## config.mk

```make
export PLATFORM = asap7
export DESIGN_NAME = reset_controller
export DESIGN_NICKNAME = d
export VERILOG_FILES = /design/src/rtl/reset_controller.sv
export SDC_FILE = /design/constraint.sdc
export NUM_CORES = 1
export LEC_CHECK = 0
export ABC_CLOCK_PERIOD_IN_PS = 360
export BUFFER_PORTS_ARGS = -buffer_cell BUFx2_ASAP7_75t_R
export CORE_MARGIN = 3
export CORE_UTILIZATION = 55
export CORNER = TC
export DETAILED_ROUTE_END_ITERATION = 8
export GPL_TIMING_DRIVEN = 0
export HOLD_SLACK_MARGIN = 3.0
export PLACE_DENSITY = 0.75
export SLEW_MARGIN = 20
export SYNTH_ARGS = -nofsm -noshare
export SYNTH_HDL_FRONTEND = slang
export SYNTH_SLANG_ARGS = --single-unit
```

## constraint.sdc

```tcl
# times in ps, capacitances in fF
create_clock -name clk -period 360 [get_ports clk]
set_input_delay 18 -clock clk [delete_from_list [all_inputs] [get_ports clk]]
set_output_delay 18 -clock clk [all_outputs]
set_load 2 [all_outputs]
```

## src/rtl/reset_controller.sv

```systemverilog
// reset_controller: source of the SoC system reset.
// Merges power-on reset, a debounced pushbutton, a software request and an
// optional watchdog into one reset that asserts asynchronously and releases
// synchronously after a minimum pulse width. Records the last reset cause.
// Optional watchdog enabled by defining WATCHDOG_EN (adds the wdt_kick port).
module reset_controller #(
  parameter int unsigned POR_CYCLES = 16,
  parameter int unsigned RST_CYCLES = 8,
  parameter int unsigned DB_CYCLES  = 50000,
  parameter int unsigned CW         = 16,
  parameter int unsigned WDT_CYCLES = 60000
) (
  input  logic       clk,
  input  logic       reset,
  input  logic       btn,
  input  logic       sw_rst_req,
  output logic       sw_rst_ack,
  output logic       rst_out,
  output logic [1:0] rst_cause,
  output logic       busy
`ifdef WATCHDOG_EN
  ,
  input  logic       wdt_kick
`endif
);

  // Largest count any counter must reach; counters saturate here.
  localparam int unsigned MAX_AB     = (POR_CYCLES > RST_CYCLES) ? POR_CYCLES : RST_CYCLES;
  localparam int unsigned MAX_CD     = (DB_CYCLES > WDT_CYCLES) ? DB_CYCLES : WDT_CYCLES;
  localparam int unsigned MAX_CYCLES = (MAX_AB > MAX_CD) ? MAX_AB : MAX_CD;
  localparam logic [CW-1:0] CNT_CEIL = CW'(MAX_CYCLES);

  localparam logic [CW-1:0] POR_LAST = CW'(POR_CYCLES - 1);
  localparam logic [CW-1:0] RST_LAST = CW'(RST_CYCLES - 1);
  localparam logic [CW-1:0] DB_LAST  = CW'(DB_CYCLES - 1);

  localparam logic [1:0] CAUSE_POR = 2'b00;
  localparam logic [1:0] CAUSE_BTN = 2'b01;
  localparam logic [1:0] CAUSE_SW  = 2'b10;
  localparam logic [1:0] CAUSE_WDT = 2'b11;

  typedef enum logic [1:0] {
    ST_POR_HOLD = 2'd0,
    ST_RUN      = 2'd1,
    ST_ASSERT   = 2'd2,
    ST_QUIET    = 2'd3
  } state_t;

  // Saturating increment shared by all counters.
  function automatic logic [CW-1:0] sat_inc(input logic [CW-1:0] c);
    return (c >= CNT_CEIL) ? c : c + CW'(1);
  endfunction

  // Reset release synchronizer
  logic r_por_s1;
  logic r_por_s2;

  // Button synchronizer and debouncer
  logic          r_btn_s1;
  logic          r_btn_s2;
  logic          r_db;
  logic          r_db_q;
  logic [CW-1:0] r_db_cnt;
  logic          w_db_rise;

  // Controller state and registered outputs
  state_t        r_state;
  logic [CW-1:0] r_cnt;
  logic [1:0]    r_cause;
  logic          r_ack;
  logic          r_rst_out;
  logic          r_busy;

  // Next-state values
  state_t        w_state_nxt;
  logic [CW-1:0] w_cnt_nxt;
  logic [1:0]    w_cause_nxt;
  logic          w_ack_nxt;

  // Trigger arbitration
  logic          w_trig;
  logic [1:0]    w_trig_code;
  logic          w_wdt_exp;

  // Two-flop synchronizer on the release edge of the async reset pin
  always_ff @(posedge clk or negedge reset) begin
    if (!reset) begin
      r_por_s1 <= 1'b0;
      r_por_s2 <= 1'b0;
    end else begin
      r_por_s1 <= 1'b1;
      r_por_s2 <= r_por_s1;
    end
  end

  // Two-flop synchronizer for the raw pushbutton
  always_ff @(posedge clk or negedge reset) begin
    if (!reset) begin
      r_btn_s1 <= 1'b0;
      r_btn_s2 <= 1'b0;
    end else begin
      r_btn_s1 <= btn;
      r_btn_s2 <= r_btn_s1;
    end
  end

  // Debouncer: flip the stable state after DB_CYCLES consecutive differing samples
  always_ff @(posedge clk or negedge reset) begin
    if (!reset) begin
      r_db     <= 1'b0;
      r_db_q   <= 1'b0;
      r_db_cnt <= '0;
    end else begin
      r_db_q <= r_db;
      if (r_btn_s2 == r_db) begin
        r_db_cnt <= '0;
      end else if (r_db_cnt >= DB_LAST) begin
        r_db     <= ~r_db;
        r_db_cnt <= '0;
      end else begin
        r_db_cnt <= sat_inc(r_db_cnt);
      end
    end
  end

  assign w_db_rise = r_db & ~r_db_q;

`ifdef WATCHDOG_EN
  localparam logic [CW-1:0] WDT_LAST = CW'(WDT_CYCLES - 1);

  logic [CW-1:0] r_wdt_cnt;

  // Watchdog counter: counts only in RUN, cleared by a kick or any non-RUN state
  always_ff @(posedge clk or negedge reset) begin
    if (!reset) begin
      r_wdt_cnt <= '0;
    end else if ((r_state != ST_RUN) || wdt_kick) begin
      r_wdt_cnt <= '0;
    end else begin
      r_wdt_cnt <= sat_inc(r_wdt_cnt);
    end
  end

  assign w_wdt_exp = (r_state == ST_RUN) && !wdt_kick && (r_wdt_cnt == WDT_LAST);
`else
  assign w_wdt_exp = 1'b0;
`endif

  // Trigger arbitration: button beats software beats watchdog
  always_comb begin
    w_trig      = 1'b1;
    w_trig_code = CAUSE_BTN;
    if (w_db_rise) begin
      w_trig_code = CAUSE_BTN;
    end else if (sw_rst_req) begin
      w_trig_code = CAUSE_SW;
    end else if (w_wdt_exp) begin
      w_trig_code = CAUSE_WDT;
    end else begin
      w_trig = 1'b0;
    end
  end

  // Controller next-state, counter, cause and acknowledge logic
  always_comb begin
    w_state_nxt = r_state;
    w_cnt_nxt   = r_cnt;
    w_cause_nxt = r_cause;
    w_ack_nxt   = 1'b0;
    unique case (r_state)
      ST_POR_HOLD: begin
        if (r_por_s2) begin
          if (r_cnt >= POR_LAST) begin
            w_state_nxt = ST_RUN;
            w_cnt_nxt   = '0;
          end else begin
            w_cnt_nxt = sat_inc(r_cnt);
          end
        end
      end
      ST_RUN: begin
        w_cnt_nxt = '0;
        if (w_trig) begin
          w_state_nxt = ST_ASSERT;
          w_cause_nxt = w_trig_code;
          w_ack_nxt   = (w_trig_code == CAUSE_SW);
        end
      end
      ST_ASSERT: begin
        if (r_cnt >= RST_LAST) begin
          w_cnt_nxt = '0;
          // A still-held button parks in QUIET so the reset does not release under it.
          if ((r_cause == CAUSE_BTN) && r_db) begin
            w_state_nxt = ST_QUIET;
          end else begin
            w_state_nxt = ST_RUN;
          end
        end else begin
          w_cnt_nxt = sat_inc(r_cnt);
        end
      end
      ST_QUIET: begin
        w_cnt_nxt = '0;
        if (!r_db) begin
          w_state_nxt = ST_RUN;
        end
      end
      default: begin
        w_state_nxt = ST_POR_HOLD;
        w_cnt_nxt   = '0;
      end
    endcase
  end

  // State register and registered outputs; reset pin asserts rst_out immediately
  always_ff @(posedge clk or negedge reset) begin
    if (!reset) begin
      r_state   <= ST_POR_HOLD;
      r_cnt     <= '0;
      r_cause   <= CAUSE_POR;
      r_ack     <= 1'b0;
      r_rst_out <= 1'b1;
      r_busy    <= 1'b1;
    end else begin
      r_state   <= w_state_nxt;
      r_cnt     <= w_cnt_nxt;
      r_cause   <= w_cause_nxt;
      r_ack     <= w_ack_nxt;
      r_rst_out <= (w_state_nxt != ST_RUN);
      r_busy    <= (w_state_nxt != ST_RUN);
    end
  end

  assign sw_rst_ack = r_ack;
  assign rst_out    = r_rst_out;
  assign rst_cause  = r_cause;
  assign busy       = r_busy;

endmodule

```

## Word level (Yosys, flattened, before mapping)

Index checks and enable logic that the tools add are counted.

| cells by class | value |
|---|---|
| add/subtract/negate cells | 2 |
| $lt $le $gt $ge | 5 |
| equal/unequal tests | 9 |
| muxes and demuxes | 21 |
| bitwise operators | 4 |
| reductions and logical operators | 5 |

Operators with widths:

| operator | count |
|---|---|
| 16-bit 2-to-1 mux | 7 |
| 16-bit greater-or-equal comparator, second input constant | 3 |
| 16-bit one-hot mux with 3 select lines | 1 |
| 16-bit by 1-bit adder with 16-bit output, second input constant | 2 |
| 16-bit by 3-bit greater-or-equal comparator with 1-bit output, second input constant | 1 |
| 16-bit by 4-bit greater-or-equal comparator with 1-bit output, second input constant | 1 |
| 2-bit 2-to-1 mux | 8 |
| 2-bit one-hot mux with 4 select lines | 1 |
| 2-bit equality test, second input constant | 3 |
| 2-bit by 1-bit equality test with 1-bit output, second input constant | 2 |
| 1-bit 2-to-1 mux | 4 |
| 2-bit AND reduction | 2 |
| 3-bit != test, second input constant | 1 |
| 1-bit inverter | 3 |
| 2-bit zero test | 1 |
| 2-bit by 1-bit != test with 1-bit output, second input constant | 1 |
| 2-bit != test, second input constant | 1 |
| 2-bit OR reduction | 1 |
| 1-bit bitwise AND | 1 |
| 1-bit equality test | 1 |
| 1-bit logical AND | 1 |

| word-level totals | value |
|---|---|
| flip-flop bits (word level) | 44 |
| input bits | 4 |
| output and inout bits | 5 |
| logic and storage cells | 58 |

## Logic depth before layout (Yosys ltp)

Gate-level depths: netlist (run 1).

| depth | value |
|---|---|
| depth after elaboration | 6 |
| gate-level depth with buffers | 5 |
| gate-level depth less buffers | 4 |

## Worst setup path before layout (run 1)

Ideal clock, no wire load.

| timing | value |
|---|---|
| kind | register -> register |
| start | register r_db_cnt[0] |
| end | register r_db_cnt[12] |
| setup time | 18.8 ps |
| data arrival time | 259.6 ps |
| data required time | 341.2 ps |
| path slack | 81.6 ps |
| stages on the path, launching flop included | 6 |
| path buffers | 1 |
| clock period less this slack | 278.4 ps |
| cells stage by stage | DFFASRHQNx1 -> OR5x1 -> BUFx6f -> OR4x2 -> XOR2x2 -> AND2x2 |

| between the ends | value |
|---|---|
| longest elaborated chain between the ends | 4 |
| elaborated cells on any way between the ends | 7 |
| those cells by class | 1 x add/sub; 2 x order compare; 1 x eq/ne; 3 x mux |

RTL lines:

| item | line | source |
|---|---|---|
| start: declaration | 63 | `logic [CW-1:0] r_db_cnt;` |
| start signal: assignment | 121 | `r_db_cnt <= sat_inc(r_db_cnt);` |
| 16-bit by 1-bit adder with 16-bit output | 51 | `return (c >= CNT_CEIL) ? c : c + CW'(1);` |
| 16-bit 2-to-1 mux | 51 |  |
| 16-bit 2-to-1 mux | 117 | `end else if (r_db_cnt >= DB_LAST) begin` |
| 16-bit 2-to-1 mux | 115 | `if (r_btn_s2 == r_db) begin` |

Parallel ways exist; a longest one is shown, timed or not. The select of a mux whose other input is x is not followed.
A chain may end at the register's enable or synchronous reset.

## Final worst setup path (run 1)

Same ends and word-level chain as after synthesis.

==> flow_metrics.tcl, run 1 <==
set metrics [dict create \
    cts_sinks 32 \
    core_um2 37.2 \
    synth.distinct_cells 29 \
    die_area_um2 152 \
    syn_inst 138 \
    cts_max_level 2 \
    p_per_area_nw_per_um2 8910 \
    grt_pass1_wl_um 581 \
    tightest_slew_ps 142 \
    r2r_slack_ps 63 \
    vias 1425 \
    setup_violations 0 \
    hold_viol_final 3 \
    fillers 205 \
    gp_congestion 0.502 \
    violations "negative hold slack" \
    cts_root_buffer "BUFx2" \
    crit_path_max_fanout 9 \
    min_path_type "input pin to async pin" \
    fin_crit_sh_pct 82.6 \
    die_width_um 12.3 \
    critPathKind "register to register" \
    drive_gt1_share_pct 26.3 \
    clkLatencyLatePin_ps 50 \
    yosysSeqAreaShare_pct 54.9 \
    drv_cap 0 \
    worstPathRequired_ps 394 \
    final_core_util_pct 71.0 \
    max_slew_margin_pct 55.7 \
    antenna_cells 0 \
    io_pins 9 \
    worstSetupStartpointType "register" \
    synthFlopType "DFFASRHQNx1" \
    arrival_ps 331 \
    grtUsageTotal_pct 2.90 \
    finalMaxSlewViolations 0 \
    cts_tree "built" \
    syn_area_um2 22.1 \
    initial_utilization_pct 59.4 \
    viasPerCell 6.09 \
    async_flop_share_pct 100 \
    vdd_drop_max_mv 2.29 \
    status "finished, violations left" \
    post-route-drc-count 0 \
    fin_skew_ps 4.10 \
    drt_first_pass_iters 3 \
    layout.nets 194 \
    grt_max_degree 33 \
    maxClockFrequency_mhz 3360 \
    rsz0062_at_grt "false" \
    ys_seq_elements 32 \
    whs_ps -1.36 \
    dieHeight_um 12.3 \
    io_buffers 8 \
    clock_path_buffers 2 \
    numCtsBuffers 5 \
    syn_area_per_cell_um2 0.160 \
    yosysWarnings 1 \
    postRouteAntennaNets 0 \
    drt-total-wl_um 337 \
    wl_per_cell_um 1.44 \
    grt_overflow_total 0 \
    leakagePower_uw 0.0171 \
    areaGrowthSynthToFinish_pct 19.7 \
    rows 22 \
    critPathCaptureType "register" \
    clk_pin_slew_ps 29 \
    min_period_ps 297 \
    drt_iter0_markers 72 \
    setup_tns_ps 0 \
    dp_hpwl_um 255 \
    grt_pass1_vias 1314 \
]
==> synthesized netlist by cell type (3+ instances only) <==
library cell / instances / share of area, %
DFFASRHQNx1: 32 / 55
INVx1: 13 / 2.6
AND3x1: 12 / 4.8
NAND2x1: 11 / 4.4
OR3x1: 10 / 4.0
AND2x2: 7 / 2.8
AO21x1: 7 / 2.8
OAI21x1: 5 / 2.6
OA211x2: 4 / 2.1
XOR2x2: 4 / 2.9
AND4x1: 3 / 1.4
AO32x1: 3 / 1.6
BUFx2: 3 / 0.99
OR2x2: 3 / 1.2
OR4x1: 3 / 1.4
==> placed cells by master (no fill, tap or decap) <==
cell	count
BUFx2	21
XNOR2x2	1
OA21x2	2
AO32x1	3
AND3x1	12
OR2x4	1
NOR2x1	1
XOR2x2	4
OR5x1	2
AOI21x1	2
NAND2x1	11
AO21x1	7
AND2x2	7
AND3x2	1
OR4x1	3
BUFx8	2
OA211x2	4
NAND3x1	1
OR3x1	10
OR4x2	2
AO221x1	1
AO22x1	1
TIEHIx1	33
DFFASRHQNx1	32
OA22x2	1
OAI21x1	5
AND4x1	3
BUFx6f	1
INVx1	13
OR2x2	3
==> critical path, stage by stage, from the launching register on <==
cell and delay (ps):
DFFASRHQNx1 83, OR5x1 57, BUFx6f 24, OR4x2 56, XOR2x2 39, AND2x2 19
==> per-layer routing <==
metal  vias up  GRT usage, %  wire length [um]
M7           -             0                 0
M6           0             0                 0
M5           0         0.963                 7
M4           9          1.47                29
M3          70          5.45               169
M2         795          6.29               130
M1         551             -                 -
==> flip-flops by register name, indices dropped and copies added (netlist names) <==
name / flops
busy: 1
r_btn_s1: 1
r_btn_s2: 1
r_cnt: 4
r_db: 1
r_db_cnt: 16
r_db_q: 1
r_por_s1: 1
r_por_s2: 1
r_state: 2
rst_cause: 2
sw_rst_ack: 1
==> power breakdown <==
group	total, uW	switching (uW)	internal [uW]
combinational	66.8	31.7	35.1
clock	65.4	32.8	32.6
sequential	103	14.2	89.1
==> cell families (layout without fill, tap and decap cells) <==
family | after synthesis | in the layout | synth area share [%]
flops | 32 | 32 | 54.9
buf+inv | 17 | 37 | 4.22
simple gates | 57 | 57 | 24.0
compound gates | 26 | 26 | 13.0
xor+xnor | 5 | 5 | 3.63
other cells | 1 | 33 | 0.198
==> metrics by stage <==
step	power (uW)	cells	setup WS (ps)	area, um2
floorplan	156	170	81.6	23.5
global placement	170	222	72.8	25.4
detailed placement	172	222	69.6	25.4
CTS	237	234	64.4	26.4
global route	245	234	58.7	26.4
finish	236	234	62.7	26.4
==> area by class of cell <==
cell class                      count  area (um2)  share of cell area [%]
Multi-Input combinational cell     88        8.98                    34.0
Tie cell                           33        1.44                    5.46
Sequential cell                    32        12.1                    45.9
Inverter                           13       0.569                    2.15
Tap cell                           44        1.28                    4.85
Timing Repair Buffer               13       0.948                    3.59
Clock buffer                        7       0.714                    2.70
Buffer                              4       0.365                    1.38
==> repair_timing <==
item,4_1_cts,5_1_grt
hold buffers,5,0
resized for setup,0,0
setup buffers,0,0
endpoints found under the hold margin,33,0
==> path summary, 6_finish.rpt <==
| path | startpoint | endpoint | depth (start not counted) |
|---|---|---|---|
| min in group clk | sw_rst_req | rst_cause[0] | 4 |
| max in group asynchronous | reset | busy | 2 |
| hold / removal | reset | r_cnt[0] | 2 |
| hold reg to reg | r_por_s1 | r_por_s2 | 1 |
| setup reg to reg | r_db_cnt[0] | r_db_cnt[12] | 5 |
| setup / recovery | r_db_cnt[0] | r_db_cnt[12] | 5 |
(Power assumes the default switching activity.)
==> run 2: changes to the inputs <==
--- a/config.mk
+++ b/config.mk
@@ -5,10 +5,10 @@
 export SDC_FILE = /design/constraint.sdc
 export NUM_CORES = 1
 export LEC_CHECK = 0
-export ABC_CLOCK_PERIOD_IN_PS = 360
+export ABC_CLOCK_PERIOD_IN_PS = 254
 export BUFFER_PORTS_ARGS = -buffer_cell BUFx2_ASAP7_75t_R
 export CORE_MARGIN = 3
-export CORE_UTILIZATION = 55
+export CORE_UTILIZATION = 53
 export CORNER = TC
 export DETAILED_ROUTE_END_ITERATION = 8
 export GPL_TIMING_DRIVEN = 0
==> constraint.sdc (replaced) <==
# times in ps, capacitances in fF
create_clock -name clk -period 254 [get_ports clk]
set_input_delay 12.7 -clock clk [delete_from_list [all_inputs] [get_ports clk]]
set_output_delay 12.7 -clock clk [all_outputs]
set_load 2 [all_outputs]
==> flow_metrics.tcl, run 2 (synthesis results as in run 1) <==
set metrics [dict create \
    status "finished, violations left" \
    violations "negative setup slack" \
    viasPerCell 6.03 \
    wl_m4_um 41 \
    grt_overflow_total 0 \
    worstSetupStartpointType "register" \
    cts_root_buffer "BUFx2" \
    p_sw_uw 116 \
    io_pins 9 \
    largest_register "r_db_cnt" \
    hold_viol_final 0 \
    finalMaxSlewViolations 0 \
    drt_first_pass_iters 3 \
    cts_sinks 32 \
    regToRegEndpoint "r_db_cnt[15]" \
    arrival_ps 292 \
    critPathKind "register to register" \
    clk_pin_slew_ps 31 \
    max_slew_margin_pct 58.2 \
    worstPathRequired_ps 287 \
    r2r_slack_ps -5 \
    post-route-drc-count 0 \
    crit_path_max_fanout 6 \
    clock_path_buffers 2 \
    p_per_area_nw_per_um2 11900 \
    fin_crit_sh_pct 102 \
    final_common_cell "TIEHIx1" \
    layout_common_cells "33 x TIEHIx1, 32 x DFFASRHQNx1, 26 x BUFx2" \
    dp_hpwl_um 253 \
    maxClockFrequency_mhz 3860 \
    grt_max_degree 32 \
    leakagePower_uw 0.0207 \
    initial_utilization_pct 55.4 \
    r2r_cells 5 \
    vdd_drop_max_mv 3.27 \
    clkLatencyLatePin_ps 51 \
    intPower_uw 223 \
    antenna_cells 0 \
    io_buffers 8 \
    drive_gt1_share_pct 35.5 \
    rsz0062_at_grt "true" \
    rows 23 \
    min_path_type "input pin to async pin" \
    power_frac_seq_pct 42.8 \
    die_width_um 12.5 \
    p_comb_share_pct 29.9 \
    place_inst 224 \
    dieHeight_um 12.5 \
    wl_per_cell_um 1.49 \
    critPathCaptureType "register" \
    tightest_slew_ps 134 \
    setup_slack_ps -5.14 \
    drv_cap 0 \
    postRouteAntennaNets 0 \
    cts_tree "built" \
    largest_register_ff_count 16 \
    die_area_um2 155 \
    fillers 196 \
    wl_m3_um 199 \
    drt-total-wl_um 387 \
    setup_violations 3 \
    largestRegisters "r_db_cnt: 16 flops, r_cnt: 4 flops" \
    vias 1568 \
    grtUsageTotal_pct 3.31 \
    power_frac_clock_pct 27.3 \
    cp-startpoint "r_db_cnt[8]" \
    grt_pass1_wl_um 675 \
    fin_skew_ps 4.40 \
    swShare_pct 34.3 \
    worstReg2RegStart "r_db_cnt[8]" \
    gp_congestion 0.518 \
    core_um2 39.9 \
    min_period_ps 259 \
    cp-endpoint "r_db_cnt[15]" \
    fin_cells 260 \
    grt_pass1_vias 1487 \
    layout.nets 217 \
    dp_worst_setup_slack_ps -34.1 \
    areaGrowthSynthToFinish_pct 29.4 \
    drt-m2-wl_um 140 \
    drt_iter0_markers 58 \
    cts_max_level 2 \
    numCtsBuffers 5 \
]
## run 2: final cells by class
class | instances | area, um2 | area share, %
inverter | 13 | 0.569 | 1.99
tap | 46 | 1.34 | 4.69
clock inverter | 1 | 0.0729 | 0.255
buffer | 3 | 0.292 | 1.02
clock buffer | 7 | 0.642 | 2.24
timing repair buffer | 37 | 2.97 | 10.4
tie | 33 | 1.44 | 5.05
sequential | 32 | 12.1 | 42.4
multi-input combinational | 88 | 9.11 | 31.9
## run 2: worst min path at each step
stage | startpoint | to | cells past startpoint
final | reset | busy | 5
after global routing | reset | busy | 5
after CTS | reset | busy | 5
after detailed placement | btn | r_btn_s1 | 1
after global placement | btn | r_btn_s1 | 1
after floorplan | reset | busy | 0
## run 2: layer usage
layer / global-route usage [%] / part of all wire, % / vias to the layer above
M6: 0 / 0 / 0
M1: - / - / 598
M4: 1.57 / 11 / 9
M5: 0.799 / 1.3 / 0
M3: 6.60 / 51 / 99
M7: 0 / 0 / -
M2: 7.08 / 36 / 862
## run 2: repair_timing
action | in CTS | in global routing
setup buffers | 17 | 1
endpoints found under the hold margin | 34 | 0
hold buffers | 10 | 0
cloned | 0 | 1
pin swaps | 7 | 4
endpoints found under the setup margin | 12 | 12
resized for setup | 5 | 2
## run 2: worst max-delay path, cell delays in order, from the launching register on
cell and delay, ps:
DFFASRHQNx1 70, BUFx3 29, OR3x1 30, OR4x2 56
OR3x1 39, AOI21x1 15
## run 2: stage by stage
| step | cell area [um2] | TNS, ps | total power (uW) | hold slack (ps) | util, % |
|---|---|---|---|---|---|
| 3_5_place_dp | 25.4 | -295 | 243 | 18.3 | 63.7 |
| 3_3_place_gp | 25.4 | -262 | 240 | 18.3 | 63.7 |
| 5_1_grt | 28.6 | -32.4 | 354 | 5.59 | 71.6 |
| 6_report | 28.6 | -9.88 | 339 | 5.96 | 71.6 |
| 2_1_floorplan | 23.5 | -68.4 | 221 | -14.0 | - |
| 4_1_cts | 28.5 | -38.5 | 339 | 4.44 | 71.5 |
## run 2: power by group through the flow
stage	clock network (uW)	logic (uW)	registers (uW)
final	92.5	101	145
after global routing	99.2	107	147
after CTS	93.0	102	145
after detailed placement	0	93.0	150
after global placement	0	91.7	149
after floorplan	0	74.8	146
==> run 3: changes to the inputs <==
--- a/config.mk
+++ b/config.mk
@@ -6,14 +6,14 @@
 export NUM_CORES = 1
 export LEC_CHECK = 0
 export ABC_CLOCK_PERIOD_IN_PS = 254
-export BUFFER_PORTS_ARGS = -buffer_cell BUFx2_ASAP7_75t_R
 export CORE_MARGIN = 3
-export CORE_UTILIZATION = 53
+export CORE_UTILIZATION = 55
 export CORNER = TC
 export DETAILED_ROUTE_END_ITERATION = 8
+export DONT_BUFFER_PORTS = 1
 export GPL_TIMING_DRIVEN = 0
 export HOLD_SLACK_MARGIN = 3.0
-export PLACE_DENSITY = 0.75
+export PLACE_DENSITY = 0.76
 export SLEW_MARGIN = 20
 export SYNTH_ARGS = -nofsm -noshare
 export SYNTH_HDL_FRONTEND = slang
==> flow_metrics.tcl, run 3 (synthesis results as in run 1) <==
set metrics [dict create \
    status "finished, violations left" \
    violations "negative setup slack" \
    layout_common_cells "33 x TIEHIx1, 32 x DFFASRHQNx1, 21 x BUFx2" \
    swShare_pct 34.4 \
    grt_overflow_total 0 \
    multi_input_area_um2 9.11 \
    largestRegisters "r_db_cnt: 16 flops, r_cnt: 4 flops" \
    fillers 191 \
    fin_skew_ps 4.97 \
    path_delay_family "simple AND/OR/NAND/NOR gates" \
    dp_hpwl_um 257 \
    leakagePower_uw 0.0190 \
    postRouteAntennaNets 0 \
    critPathKind "register to register" \
    grt_use_m4_pct 1.31 \
    max_slew_margin_pct 58.4 \
    final_common_cell "TIEHIx1" \
    crit_path_max_fanout 6 \
    cts_tree "built" \
    gp_congestion 0.502 \
    grt_pass1_vias 1346 \
    drt-total-wl_um 372 \
    rsz0062_at_grt "true" \
    cp_cell_sequence "OR5x1, OR4x2, XOR2x2, AND2x2" \
    cts_root_buffer "BUFx2" \
    setup_slack_ps -9.20 \
    core_um2 37.2 \
    place_inst 214 \
    p_sw_uw 112 \
    dieHeight_um 12.3 \
    hold_viol_final 0 \
    power_frac_seq_pct 44.7 \
    fin_crit_sh_pct 104 \
    finalMaxSlewViolations 0 \
    setup_tns_ps -20.9 \
    vdd_drop_max_mv 3.10 \
    stdcell_area_um2 27.5 \
    place_area_um2 24.8 \
    largest_register "r_db_cnt" \
    grt-busiest-layer "M2" \
    rows 22 \
    initial_utilization_pct 59.4 \
    numCtsBuffers 5 \
    worstPathRequired_ps 289 \
    drt_iter0_markers 42 \
    areaGrowthSynthToFinish_pct 24.4 \
    drive_gt1_share_pct 31.3 \
    cts_max_level 2 \
    clk_pin_slew_ps 29 \
    min_path_type "input pin to register" \
    intPower_uw 214 \
    power_frac_clock_pct 27.0 \
    worstSetupStartpointType "register" \
    drv_cap 0 \
    vias 1463 \
    die_width_um 12.3 \
    max_stage_delay_ps 69 \
    clock_path_buffers 2 \
    io_pins 9 \
    viasPerCell 5.97 \
    grt_pass1_wl_um 631 \
    layout.nets 204 \
    arrival_ps 298 \
    maxClockFrequency_mhz 3800 \
    p_comb_share_pct 28.2 \
    seq_area_um2 12.1 \
    grt_max_degree 32 \
    cp_slowest_cell "DFFASRHQNx1" \
    use_m2_pct 6.71 \
    die_area_um2 152 \
    p_per_area_nw_per_um2 11900 \
    setup_violations 3 \
    min_period_ps 263 \
    cp_num_buf_inv 0 \
    cts_sinks 32 \
    largest_register_ff_count 16 \
    m3_usage_pct 6.33 \
    io_buffers 0 \
    clkLatencyLatePin_ps 50 \
    wl_per_cell_um 1.52 \
    drt_first_pass_iters 3 \
    critPathCaptureType "register" \
    tightest_slew_ps 133 \
    grtUsageTotal_pct 3.18 \
    post-route-drc-count 0 \
    fin_cells 245 \
    antenna_cells 0 \
]
==> run 3: path summary, 6_finish.rpt <==
kind	startpoint	end	slack, ps	depth (start not counted)
max reg2reg	r_db_cnt[2]	r_db_cnt[12]	-9	4
max	r_db_cnt[2]	r_db_cnt[12]	-9	4
min reg2reg	r_por_s1	r_por_s2	46	1
min	sw_rst_req	rst_cause[0]	6	4
min in group asynchronous	reset	busy	8	5
max in group asynchronous	reset	rst_cause[1]	175	5
==> run 3: layout make-up <==
| type | count | share of cell area [%] |
|---|---|---|
| plain buffers | 3 | 1.06 |
| clock buffers | 8 | 2.49 |
| inverters | 13 | 2.07 |
| multi-input cells | 88 | 33.2 |
| flip-flops and latches | 32 | 44.2 |
| well taps | 44 | 4.67 |
| tie cells | 33 | 5.25 |
| repair buffers | 24 | 7.11 |
==> run 3: worst reg2reg max path: stages, from the launching register on <==
cell and delay, ps:
DFFASRHQNx1 69, OR5x1 60, OR4x2 60, XOR2x2 40, AND2x2 19
==> run 3: power by group through the flow <==
stage	Clock (uW)	Combinational (uW)	Sequential [uW]
6_report	88.1	91.9	146
5_1_grt	93.8	96.3	148
4_1_cts	88.9	91.4	145
3_5_place_dp	0	81.4	150
3_3_place_gp	0	80.1	149
2_1_floorplan	0	74.8	146
==> run 3: per-stage QoR <==
step	util (%)	total power [uW]	hold slack (ps)	worst slack [ps]
after detailed placement	66.6	231	-7.92	-36.3
after global routing	73.8	338	3.75	-17.7
after floorplan	-	221	-14.0	-22.6
after CTS	73.6	326	4.05	-15.3
final	73.8	326	6.27	-9.20
after global placement	66.6	229	-8.35	-31.2
==> run 3: what timing repair did <==
| item | in CTS | in global routing |
|---|---|---|
| setup buffers | 11 | 1 |
| hold buffers | 12 | 0 |
| pin swaps | 5 | 4 |
| setup endpoints to repair | 12 | 12 |
| endpoints found under the hold margin | 38 | 0 |
| gates resized for setup | 4 | 3 |
==> run 3: layer usage <==
metal / wire length [um] / vias to the layer above
M1: - / 572
M2: 144 / 812
M3: 187 / 68
M4: 32 / 11
M5: 8 / 0
M6: 0 / 0
M7: 0 / -
